### src/rtl/frequency_detect.sv
`default_nettype none
// ============================================================================
// frequency_detect : hysteretic zero-crossing period timer with Hz divider
// Revision         : 1.0
// ============================================================================
module frequency_detect #(
  parameter int width_p    = 12,
  parameter int clk_freq_p = 12_000_000,
  parameter int hyst_p     = 64,
  parameter int timeout_p  = clk_freq_p / 16
) (
  input  logic               clk_i,
  input  logic               reset_i,
  input  logic [width_p-1:0] data_i,
  input  logic               valid_i,
  output logic               ready_o,
  output logic [15:0]        freq_o,
  output logic               valid_o,
  input  logic               ready_i
);

  localparam int                         cnt_w_lp    = $clog2(timeout_p + 1);
  localparam logic [cnt_w_lp-1:0]        timeout_lp  = cnt_w_lp'(timeout_p);
  localparam logic [cnt_w_lp-1:0]        cnt_one_lp  = cnt_w_lp'(1);
  localparam logic [31:0]                dividend_lp = 32'(clk_freq_p);
  localparam logic signed [width_p-1:0]  hyst_pos_lp = width_p'(hyst_p);
  localparam logic signed [width_p-1:0]  hyst_neg_lp = -hyst_pos_lp;

  typedef enum logic [1:0] {SL_UNKNOWN = 2'd0, SL_LOW = 2'd1, SL_HIGH = 2'd2} slice_e;
  typedef enum logic [1:0] {ST_IDLE = 2'd0, ST_DIV = 2'd1, ST_HOLD = 2'd2} state_e;

  slice_e                slice_q, slice_d;
  state_e                state_q, state_d;
  logic                  ready_q;
  logic                  have_ref_q, have_ref_d;
  logic [cnt_w_lp-1:0]   cnt_q, cnt_d;
  logic                  req_q, req_d;
  logic [cnt_w_lp-1:0]   req_period_q, req_period_d;
  logic                  pend_v_q, pend_v_d;
  logic [cnt_w_lp-1:0]   pend_period_q, pend_period_d;
  logic [cnt_w_lp-1:0]   divisor_q, divisor_d;
  logic [cnt_w_lp-1:0]   rem_q, rem_d;
  logic [31:0]           quo_q, quo_d;
  logic [5:0]            step_q, step_d;
  logic [15:0]           freq_q, freq_d;
  logic                  valid_q, valid_d;

  logic                  accept, crossing, timeout;
  logic                  load;
  logic [cnt_w_lp-1:0]   load_period;
  logic [cnt_w_lp:0]     rem_sh, div_sub;

  // Slicer, period counter and request generation
  always_comb begin
    accept       = valid_i & ready_q;
    slice_d      = slice_q;
    crossing     = 1'b0;
    if (accept) begin
      if ($signed(data_i) < hyst_neg_lp) begin
        slice_d = SL_LOW;
      end else if (($signed(data_i) > hyst_pos_lp) && (slice_q == SL_LOW)) begin
        slice_d  = SL_HIGH;
        crossing = 1'b1;
      end
    end
    timeout      = have_ref_q && (cnt_q == timeout_lp) && !crossing;
    cnt_d        = cnt_q;
    if (crossing) begin
      cnt_d = cnt_one_lp;
    end else if (cnt_q != timeout_lp) begin
      cnt_d = cnt_q + cnt_one_lp;
    end
    have_ref_d   = have_ref_q;
    req_d        = 1'b0;
    req_period_d = req_period_q;
    if (crossing) begin
      have_ref_d = 1'b1;
      if (have_ref_q) begin
        req_d        = 1'b1;
        req_period_d = cnt_q;
      end
    end else if (timeout) begin
      have_ref_d   = 1'b0;
      req_d        = 1'b1;
      req_period_d = '0;
    end
  end

  // Divider FSM with one-deep newest-wins pending slot
  always_comb begin
    state_d       = state_q;
    divisor_d     = divisor_q;
    rem_d         = rem_q;
    quo_d         = quo_q;
    step_d        = step_q;
    freq_d        = freq_q;
    valid_d       = valid_q;
    pend_v_d      = pend_v_q;
    pend_period_d = pend_period_q;
    load          = 1'b0;
    load_period   = pend_period_q;
    rem_sh        = {rem_q, quo_q[31]};
    div_sub       = rem_sh - {1'b0, divisor_q};
    case (state_q)
      ST_IDLE: begin
        if (req_q) begin
          load        = 1'b1;
          load_period = req_period_q;
          pend_v_d    = 1'b0;
        end else if (pend_v_q) begin
          load     = 1'b1;
          pend_v_d = 1'b0;
        end
      end
      ST_DIV: begin
        if (step_q == 6'd32) begin
          state_d = ST_HOLD;
          valid_d = 1'b1;
          freq_d  = (|quo_q[31:16]) ? 16'hFFFF : quo_q[15:0];
        end else begin
          step_d = step_q + 6'd1;
          if (rem_sh >= {1'b0, divisor_q}) begin
            rem_d = div_sub[cnt_w_lp-1:0];
            quo_d = {quo_q[30:0], 1'b1};
          end else begin
            rem_d = rem_sh[cnt_w_lp-1:0];
            quo_d = {quo_q[30:0], 1'b0};
          end
        end
        if (req_q) begin
          pend_v_d      = 1'b1;
          pend_period_d = req_period_q;
        end
      end
      ST_HOLD: begin
        if (ready_i) begin
          valid_d = 1'b0;
          state_d = ST_IDLE;
          if (pend_v_q) begin
            load     = 1'b1;
            pend_v_d = 1'b0;
          end
        end
        // A request landing on the consume cycle refills the slot
        if (req_q) begin
          pend_v_d      = 1'b1;
          pend_period_d = req_period_q;
        end
      end
      default: state_d = ST_IDLE;
    endcase
    if (load) begin
      if (load_period == '0) begin
        state_d = ST_HOLD;
        valid_d = 1'b1;
        freq_d  = '0;
      end else begin
        state_d   = ST_DIV;
        valid_d   = 1'b0;
        divisor_d = load_period;
        rem_d     = '0;
        quo_d     = dividend_lp;
        step_d    = '0;
      end
    end
  end

  always_ff @(posedge clk_i or negedge reset_i) begin
    if (!reset_i) begin
      slice_q       <= SL_UNKNOWN;
      state_q       <= ST_IDLE;
      ready_q       <= 1'b0;
      have_ref_q    <= 1'b0;
      cnt_q         <= '0;
      req_q         <= 1'b0;
      req_period_q  <= '0;
      pend_v_q      <= 1'b0;
      pend_period_q <= '0;
      divisor_q     <= '0;
      rem_q         <= '0;
      quo_q         <= '0;
      step_q        <= '0;
      freq_q        <= '0;
      valid_q       <= 1'b0;
    end else begin
      slice_q       <= slice_d;
      state_q       <= state_d;
      ready_q       <= 1'b1;
      have_ref_q    <= have_ref_d;
      cnt_q         <= cnt_d;
      req_q         <= req_d;
      req_period_q  <= req_period_d;
      pend_v_q      <= pend_v_d;
      pend_period_q <= pend_period_d;
      divisor_q     <= divisor_d;
      rem_q         <= rem_d;
      quo_q         <= quo_d;
      step_q        <= step_d;
      freq_q        <= freq_d;
      valid_q       <= valid_d;
    end
  end

  assign ready_o = ready_q;
  assign freq_o  = freq_q;
  assign valid_o = valid_q;

endmodule
`default_nettype wire

### config.mk
export PLATFORM = asap7
export DESIGN_NAME = frequency_detect
export DESIGN_NICKNAME = d
export VERILOG_FILES = /design/src/rtl/frequency_detect.sv
export SDC_FILE = /design/constraint.sdc
export NUM_CORES = 1
export LEC_CHECK = 0
export BUFFER_PORTS_ARGS = -buffer_cell BUFx2_ASAP7_75t_R
export CORE_ASPECT_RATIO = 1.4
export CORE_MARGIN = 0.75
export CORE_UTILIZATION = 32
export CORNER = TC
export DETAILED_ROUTE_END_ITERATION = 8
export HOLD_SLACK_MARGIN = 10.0
export SLEW_MARGIN = 20
export SYNTH_ARGS = -nofsm -noshare
export SYNTH_HDL_FRONTEND = slang
export SYNTH_SLANG_ARGS = --single-unit
### constraint.sdc
# times in ps, capacitances in fF
create_clock -name clk_i -period 610 [get_ports clk_i]
set_input_delay 91.5 -clock clk_i [delete_from_list [all_inputs] [get_ports clk_i]]
set_output_delay 91.5 -clock clk_i [all_outputs]
set_load 1 [all_outputs]
==> results of run 1 <==
flip-flops by register name, indices dropped and copies added, names as in the netlist:
register / cells
rem_q: 20
pend_period_q: 20
quo_q: 32
ready_o: 1
freq_o: 16
step_q: 6
cnt_q: 20
have_ref_q: 1
slice_q: 2
divisor_q: 20
req_q: 1
pend_v_q: 1
state_q: 2
valid_o: 1
req_period_q: 20
stage by stage:
step | setup slack (ps) | area [µm²] | instances | hold slack (ps)
after floorplan | 170 | 139 | 1030 | 53.8
after global placement | 82.6 | 144 | 1202 | 55.9
after detailed placement | 76.6 | 144 | 1202 | 58.0
after CTS | 68.4 | 152 | 1234 | 38.3
after global routing | 51.0 | 153 | 1235 | 21.1
final | 68.6 | 153 | 1235 | 22.0
power by group through the flow:
stage | Clock (W) | Combinational (W) | Sequential [W]
after floorplan | 0 | 0.000838 | 0.000558
after global placement | 0 | 0.000904 | 0.000586
after detailed placement | 0 | 0.000910 | 0.000586
after CTS | 0.000372 | 0.000911 | 0.000580
after global routing | 0.000382 | 0.000953 | 0.000589
final | 0.000367 | 0.000915 | 0.000579
worst max path at each step:
stage | start | endpoint | depth (start not counted)
after floorplan | cnt_q[1] | cnt_q[18] | 9
after global placement | state_q[0] | rem_q[0] | 10
after detailed placement | state_q[0] | rem_q[0] | 10
after CTS | state_q[0] | rem_q[0] | 10
after global routing | state_q[0] | rem_q[0] | 10
final | state_q[0] | rem_q[0] | 10
layout make-up:
type,instances,area share
Clock buffer,18,0.0359
Clock inverter,14,0.0184
Inverter,79,0.0226
Multi-Input combinational cell,576,0.413
Sequential cell,163,0.404
Tap cell,176,0.0336
Tie cell,164,0.0469
Timing Repair Buffer,45,0.0258
cells in the final DEF, fill, tap and decap left out, drive strengths merged:
cell,synthesis,layout
FA,1,1
AO22,14,14
OR2,10,10
BUF,48,63
AND2,87,87
NOR2,12,12
AND4,14,14
OA22,1,1
OR4,16,16
OA21,16,16
OAI21,14,14
AOI211,1,1
AO21,51,51
DFFASRHQN,163,163
AO221,6,6
AO31,1,1
OR3,26,26
NOR3,1,1
AO32,8,8
XNOR2,30,30
OA211,34,34
OA31,4,4
AOI221,17,17
MAJ,9,9
OAI22,21,21
XOR2,12,12
AO211,1,1
CKINVDC,0,6
INV,79,87
AOI21,44,44
NAND2,64,64
AND3,53,53
TIEHI,1,164
AND5,5,5
OR5,3,3
per-layer routing:
| metal | vias to the layer above | part of all wire |
|---|---|---|
| M4 | 29 | 0.042 |
| M6 | 0 | 0 |
| M3 | 268 | 0.57 |
| M7 | - | 0 |
| M5 | 0 | 0.015 |
| M1 | 3221 | - |
| M2 | 5057 | 0.37 |
cells by family (layout without fill, tap and decap cells):
| kind of cell | after synthesis | in the layout |
|---|---|---|
| flops | 163 | 163 |
| simple gates | 291 | 291 |
| fa+ha+maj | 10 | 10 |
| compound gates | 233 | 233 |
| other cells | 1 | 164 |
| buf+inv | 127 | 156 |
| xor+xnor | 42 | 42 |
synthesized netlist by cell type, types with 14 or more instances:
cell	number	area, µm²
OAI22x1	21	3.06
OR4x1	16	1.63
BUFx2	38	2.77
AND2x2	87	7.61
AOI21x1	44	5.13
OAI21x1	14	1.63
AO21x1	51	4.46
NAND2x1	63	5.51
AO22x1	14	1.84
DFFASRHQNx1	163	61.8
OA21x2	16	1.63
AND4x1	14	1.43
OA211x2	34	3.97
AND3x1	52	4.55
AOI221x1	17	3.47
XNOR2x2	30	4.81
INVx1	79	3.46
OR3x1	26	2.27
==> impl_metrics.yaml, run 1 <==
power:
  p_total_w: 0.00186
  internal-power_w: 0.00115
  power.leakage_nw: 103
  p_sw_w: 0.000708
  p_sw_frac: 0.381
  power_density_mw_per_mm2: 12200
  vdd_drop_max_mv: 3.73
  clkPwrFrac: 0.197
  comb_power_share: 0.492
  seqPwrFrac: 0.311
global_routing:
  gr-usage-m3: 0.153
  use_m2: 0.138
  busiest_layer: "M3"
  grt_pass1_vias: 7937
  use_m4: 0.0122
  grt_overflow: 0
  grt_max_degree: 93
  track_usage: 0.0664
  grt_pass1_wl_um: 4050
floorplanning:
  row_count: 88
  die_area_um2: 477
  core-area_um2: 407
  fp.dieW_um: 18.7
  initial_core_util: 0.325
  die_y_um: 25.5
  io_pins: 34
route:
  detail_route.wl_per_cell_um: 2.05
  vias: 8575
  vias_per_cell: 6.94
  drt_iter0_markers: 228
  drc: 0
  drt-total-wl_um: 2530
  wl_m4_um: 106
  m2_length_um: 939
  ant_nets: 0
  drt_pass1_iterations: 3
  dr_wl_m3_um: 1440
clocking:
  insertion_delay_ps: 81
  cts-root-buf: "BUFx8"
  cts_buffer_depth: 2
  cts_max_level: 4
  cts_resized: 0
  hold_buffers: 0
  numCtsBuffers: 17
  clkTransAtPathRegs_ps: 14
  postCtsSetupBuffers: 0
  cts_tree: "built"
  clkSinkCount: 163
critical_path:
  critPathBufInv: 1
  cp_common_cell: "OR4x1"
  cpMaxStageDelayCell: "DFFASRHQNx1"
  cp.arrival_ps: 600
  crit_path_max_incr_delay_ps: 90
  end_kind: "flip-flop"
  worstPathCellList: "NAND2x2 > NOR2x1 > AOI21x1 > OR4x1 > OR5x1 > OR4x1 > NAND2x1 > BUFx3 > AO32x1 > OR3x1"
  r2r_slack_ps: 69
  crit_required_ps: 668
  reg2reg_depth: 10
  r2r-start: "state_q[0]"
  path_class: "flip-flop to flip-flop"
  reg2reg_to: "rem_q[0]"
  cp_top_family: "simple AND/OR/NAND/NOR gates"
  start_kind: "flip-flop"
  cp_max_fo: 26
layout:
  drive_gt1_frac: 0.268
  utilization: 0.376
  multi_input_area_um2: 63.1
  fillCellCount: 1963
  seq_area_um2: 61.8
  nets: 1063
  n_antenna_cell: 0
  syn_to_final_growth_pct: 15.8
logic_synthesis:
  yosysWarnings: 1
  seq_area_frac_synth: 0.468
  syn_area_um2: 132
  synth_comb_area_leader: "compound AO/OA/AOI/OAI gates"
  synthAdderAreaFrac: 0.0105
  netlist-cell-type-count: 38
  synthXorXnorAreaFrac: 0.0510
  dominantRegCellSynth: "DFFASRHQNx1"
  syn_inst: 867
  async_flop_share: 1.00
  avgSynthCellArea_um2: 0.152
  synth_compound_area_frac: 0.217
  ys_seq_elements: 163
  synth_simple_gate_area_frac: 0.199
sta:
  fmax_ghz: 1.85
  max_slew_margin: 0.305
  skew_ps: 7.80
  finalHoldViolCount: 0
  rsz0062_at_grt: "no"
  tns_ps: 0
  fin_crit_sh: 0.888
  worstMarginPinSlew_ps: 222
  fin_crit_ps: 541
  setup_violations: 0
  slew_violations: 0
run:
  drv_cap: 0
place:
  place_congestion: 0.549
  port_buffers: 33
  dp_hpwl_um: 1820
status:
  status: "finished, final reports clean"
hold_path:
  hold_path.class: "input port to asynchronous set/reset pin"
(Power assumes the default switching activity.)
==> run 2, diff against run 1 <==
--- a/config.mk
+++ b/config.mk
@@ -5,6 +5,7 @@
 export SDC_FILE = /design/constraint.sdc
 export NUM_CORES = 1
 export LEC_CHECK = 0
+export ABC_AREA = 1
 export BUFFER_PORTS_ARGS = -buffer_cell BUFx2_ASAP7_75t_R
 export CORE_ASPECT_RATIO = 1.4
 export CORE_MARGIN = 0.75
==> impl_metrics.yaml, run 2 <==
status:
  status: "finished, final reports clean"
route:
  drc: 0
  drt-total-wl_um: 2680
  drt_pass1_iterations: 4
  detail_route.wl_per_cell_um: 1.79
  vias: 9714
  drt_iter0_markers: 148
  vias_per_cell: 6.48
  ant_nets: 0
clocking:
  cts_max_level: 4
  hold_buffers: 0
  numCtsBuffers: 17
  postCtsSetupBuffers: 0
  clkSinkCount: 163
  cts-root-buf: "BUFx8"
  cts_buffer_depth: 2
  cts_resized: 0
  clkTransAtPathRegs_ps: 16
  insertion_delay_ps: 81
  cts_tree: "built"
global_routing:
  grt_pass1_vias: 9237
  grt_overflow: 0
  grt_max_degree: 134
  use_m2: 0.138
  busiest_layer: "M3"
  track_usage: 0.0634
  grt_pass1_wl_um: 4470
  use_m4: 0.0122
  gr-usage-m3: 0.142
logic_synthesis:
  ys_seq_elements: 163
  netlist.area_leader.share: 0.413
  syn_inst: 1120
  yosysWarnings: 1
  avgSynthCellArea_um2: 0.134
  synthTopCellsByArea: "DFFASRHQNx1, NOR2x1, NAND2x1"
  yosysMostFrequentCell: "NOR2x1"
  dominantRegCellSynth: "DFFASRHQNx1"
  syn_area_um2: 150
  netlist-cell-type-count: 32
  async_flop_share: 1.00
  synthTopCellsByCount: "NOR2x1, DFFASRHQNx1, NAND2x1"
  synth_top_area_cell: "DFFASRHQNx1"
  seq_area_frac_synth: 0.413
floorplanning:
  initial_core_util: 0.323
  die_y_um: 27.1
  core-area_um2: 463
  io_pins: 34
  die_area_um2: 536
  row_count: 94
  fp.dieW_um: 19.8
layout:
  syn_to_final_growth_pct: 13.2
  final_cell_mix: "NOR2x1, TIEHIx1, DFFASRHQNx1"
  drive_gt1_frac: 0.161
  nets: 1316
  instances_no_fill: 1500
  n_antenna_cell: 0
  top_register: "quo_q"
  largest_reg_flops: 32
  final_common_cell: "NOR2x1"
  utilization: 0.366
sta:
  worstMarginPinSlew_ps: 283
  skew_ps: 8.23
  fin_crit_sh: 0.757
  fin_crit_ps: 462
  tns_ps: 0
  fmax_ghz: 2.16
  slew_violations: 0
  finalHoldViolCount: 0
  worst_slack_ps: 148
  hold_ws_ps: 25.2
  rsz0062_at_grt: "no"
  setup_violations: 0
  max_slew_margin: 0.115
critical_path:
  path_class: "flip-flop to flip-flop"
  start_kind: "flip-flop"
  end_kind: "flip-flop"
  cp_max_fo: 44
  cp.arrival_ps: 518
  crit_required_ps: 666
run:
  drv_cap: 0
hold_path:
  hold_path.class: "input port to asynchronous set/reset pin"
power:
  power.leakage_nw: 123
  vdd_drop_max_mv: 3.03
  power_density_mw_per_mm2: 9270
place:
  dp_hpwl_um: 1940
  port_buffers: 33
  place_congestion: 0.553
  post-place-ws_ps: 155
  numPlacedInstances: 1468
[run 2: kinds of logic (layout without fill, tap and decap cells)]
| kind of cell | Yosys count | in the layout | synth area share |
|---|---|---|---|
| flops | 163 | 163 | 0.413 |
| other cells | 1 | 164 | 0.000292 |
| buf+inv | 185 | 214 | 0.0683 |
| xor+xnor | 34 | 34 | 0.0364 |
| compound gates | 336 | 336 | 0.241 |
| simple gates | 398 | 398 | 0.238 |
| fa+ha+maj | 3 | 3 | 0.00312 |
[run 2: worst paths after layout]
path,start,end,slack [ps],cells after the start
min reg2reg,cnt_q[19],req_period_q[19],53,1
min,reset_i,quo_q[26],25,1
max in group asynchronous,reset_i,pend_period_q[12],426,2
max,state_q[1],rem_q[18],148,10
max reg2reg,state_q[1],rem_q[18],148,10
min in group clk_i,valid_i,slice_q[0],50,3
[run 2: routing by layer]
metal	routed length (µm)	share of wire	vias to the layer above
M1	-	-	3815
M2	1050	0.39	5585
M3	1490	0.56	270
M4	106	0.039	42
M5	38	0.014	2
M6	0	0	0
M7	0	0	-
[run 2: through the flow]
| stage | cell area [µm²] | power (W) |
|---|---|---|
| floorplan | 157 | 0.00114 |
| global placement | 162 | 0.00120 |
| detailed placement | 162 | 0.00121 |
| CTS | 169 | 0.00158 |
| global route | 169 | 0.00163 |
| finish | 169 | 0.00157 |
[run 2: power by group]
part / leakage (nW) / total, W / internal, W / switching (W)
Sequential: 25.3 / 0.000430 / 0.000341 / 0.0000887
Combinational: 86.8 / 0.000772 / 0.000311 / 0.000460
Clock: 10.8 / 0.000368 / 0.000219 / 0.000149
Total: 123 / 0.00157 / 0.000871 / 0.000698
[run 2: area by class of cell]
cell class                      count  area, µm²
Tie cell                          164       7.17
Clock buffer                       21       6.04
Sequential cell                   163       61.8
Tap cell                          188       5.48
Fill cell                        2262        294
Inverter                          133       5.86
Multi-Input combinational cell    771       77.6
Timing Repair Buffer               49       4.13
Clock inverter                     11       1.33
[run 2: critical path, cell delays in order, from the launching register on]
cell         delay, ps
DFFASRHQNx1         73
AND2x4              57
NOR2x1              26
AO21x1              32
NOR2x1              14
AND2x2              21
NAND2x1             12
OAI21x1             64
BUFx6f              55
NAND2x1             20
AOI21x1             16
==> run 3, diff against run 2 <==
==> constraint.sdc (replaced) <==
# times in ps, capacitances in fF
create_clock -name clk_i -period 445 [get_ports clk_i]
set_input_delay 66.75 -clock clk_i [delete_from_list [all_inputs] [get_ports clk_i]]
set_output_delay 66.75 -clock clk_i [all_outputs]
set_load 1 [all_outputs]
==> impl_metrics.yaml, run 3 (synthesis gave the netlist of run 2 again) <==
clocking:
  cts_resized: 0
  numCtsBuffers: 17
  cts-root-buf: "BUFx8"
  clkTransAtPathRegs_ps: 14
  postCtsSetupBuffers: 0
  cts_tree: "built"
  clkSinkCount: 163
  cts_buffer_depth: 2
  insertion_delay_ps: 82
  cts_max_level: 4
sta:
  tns_ps: 0
  rsz0062_at_grt: "no"
  worstMarginPinSlew_ps: 159
  max_slew_margin: 0.502
  hold_ws_ps: 17.9
  setup_violations: 0
  finalHoldViolCount: 0
  fmax_ghz: 2.56
  skew_ps: 10.1
  fin_crit_ps: 391
  slew_violations: 0
  fin_crit_sh: 0.878
power:
  internal-power_w: 0.00121
  vdd_drop_max_mv: 4.52
  power_density_mw_per_mm2: 12700
  seqPwrFrac: 0.272
  p_sw_frac: 0.441
  power.leakage_nw: 124
  clkPwrFrac: 0.234
  comb_power_share: 0.493
  p_sw_w: 0.000953
route:
  dr_wl_m3_um: 1520
  ant_nets: 0
  m2_length_um: 1010
  wl_m4_um: 111
  drt_iter0_markers: 205
  vias: 9587
  drt-total-wl_um: 2680
  detail_route.wl_per_cell_um: 1.78
  drt_pass1_iterations: 4
  drc: 0
  vias_per_cell: 6.37
layout:
  nets: 1320
  final_common_cell: "NOR2x1"
  instances_no_fill: 1504
  drive_gt1_frac: 0.163
  largest_reg_flops: 32
  utilization: 0.368
  top_register: "quo_q"
  n_antenna_cell: 0
  syn_to_final_growth_pct: 13.8
  fillCellCount: 2225
  design_area_um2: 170
  final_cell_mix: "NOR2x1, TIEHIx1, DFFASRHQNx1"
run:
  drv_cap: 0
floorplanning:
  initial_core_util: 0.323
  die_y_um: 27.1
  fp.dieW_um: 19.8
  row_count: 94
  io_pins: 34
  die_area_um2: 536
  core-area_um2: 463
place:
  dp_hpwl_um: 1960
  numPlacedInstances: 1471
  place_congestion: 0.547
  postPlaceCellArea_um2: 163
  port_buffers: 33
global_routing:
  grt_overflow: 0
  grt_pass1_wl_um: 4520
  grt_pass1_vias: 9413
  grt_max_degree: 99
  track_usage: 0.0643
critical_path:
  r2r_slack_ps: 54
  end_kind: "flip-flop"
  cp.arrival_ps: 450
  path_class: "flip-flop to flip-flop"
  cp_max_fo: 98
  r2r-start: "state_q[0]"
  reg2reg_depth: 10
  reg2reg_to: "quo_q[7]"
  start_kind: "flip-flop"
  crit_required_ps: 504
status:
  status: "finished, final reports clean"
hold_path:
  hold_path.class: "input port to asynchronous set/reset pin"
[run 3: repair_timing]
| action | CTS | global route |
|---|---|---|
| endpoints found under the setup margin | 0 | 0 |
| endpoints found under the hold margin | 9 | 0 |
| hold buffers | 1 | 0 |
[run 3: critical path, cell delays in order (launching register included)]
cell	delay, ps
DFFASRHQNx1	70
AND2x4	40
BUFx3	38
NOR2x1	16
AOI21x1	22
NAND2x1	14
NOR2x1	15
NAND3x1	14
OAI21x1	20
BUFx24	43
OA21x2	37
[run 3: worst max path at each step]
| stage | end | startpoint | cells after the start |
|---|---|---|---|
| 5_1_grt | divisor_q[16] | req_q | 11 |
| 2_1_floorplan | rem_q[14] | divisor_q[11] | 11 |
| 3_5_place_dp | divisor_q[16] | state_q[0] | 11 |
| 4_1_cts | divisor_q[13] | state_q[0] | 11 |
| 3_3_place_gp | divisor_q[17] | req_q | 11 |
| 6_report | quo_q[7] | state_q[0] | 10 |
[run 3: routing by layer]
metal / GRT usage / share of wire / up-vias
M7: 0 / 0 / -
M6: 0 / 0 / 0
M5: 0.0127 / 0.015 / 0
M4: 0.0135 / 0.041 / 47
M3: 0.148 / 0.57 / 256
M2: 0.136 / 0.38 / 5461
M1: - / - / 3823
[run 3: power groups by stage]
stage	Clock (W)	Combinational, W	Sequential, W
2_1_floorplan	0	0.000986	0.000575
3_3_place_gp	0	0.00106	0.000596
3_5_place_dp	0	0.00107	0.000596
4_1_cts	0.000514	0.00107	0.000590
5_1_grt	0.000527	0.00113	0.000599
6_report	0.000507	0.00107	0.000589
[run 3: cell type report]
cell class	count	area, µm²	area share
tap	188	5.48	0.0322
timing repair buffer	53	4.75	0.0279
multi-input combinational	771	77.6	0.456
sequential	163	61.8	0.363
inverter	133	5.86	0.0344
tie	164	7.17	0.0421
clock inverter	10	1.46	0.00856
clock buffer	22	6.17	0.0362
[run 3: stage by stage]
stage / worst slack [ps] / power (W)
3_3_place_gp: 65.9 / 0.00166
6_report: 54.1 / 0.00216
4_1_cts: 61.5 / 0.00218
3_5_place_dp: 64.0 / 0.00167
2_1_floorplan: 97.7 / 0.00156
5_1_grt: 38.2 / 0.00225
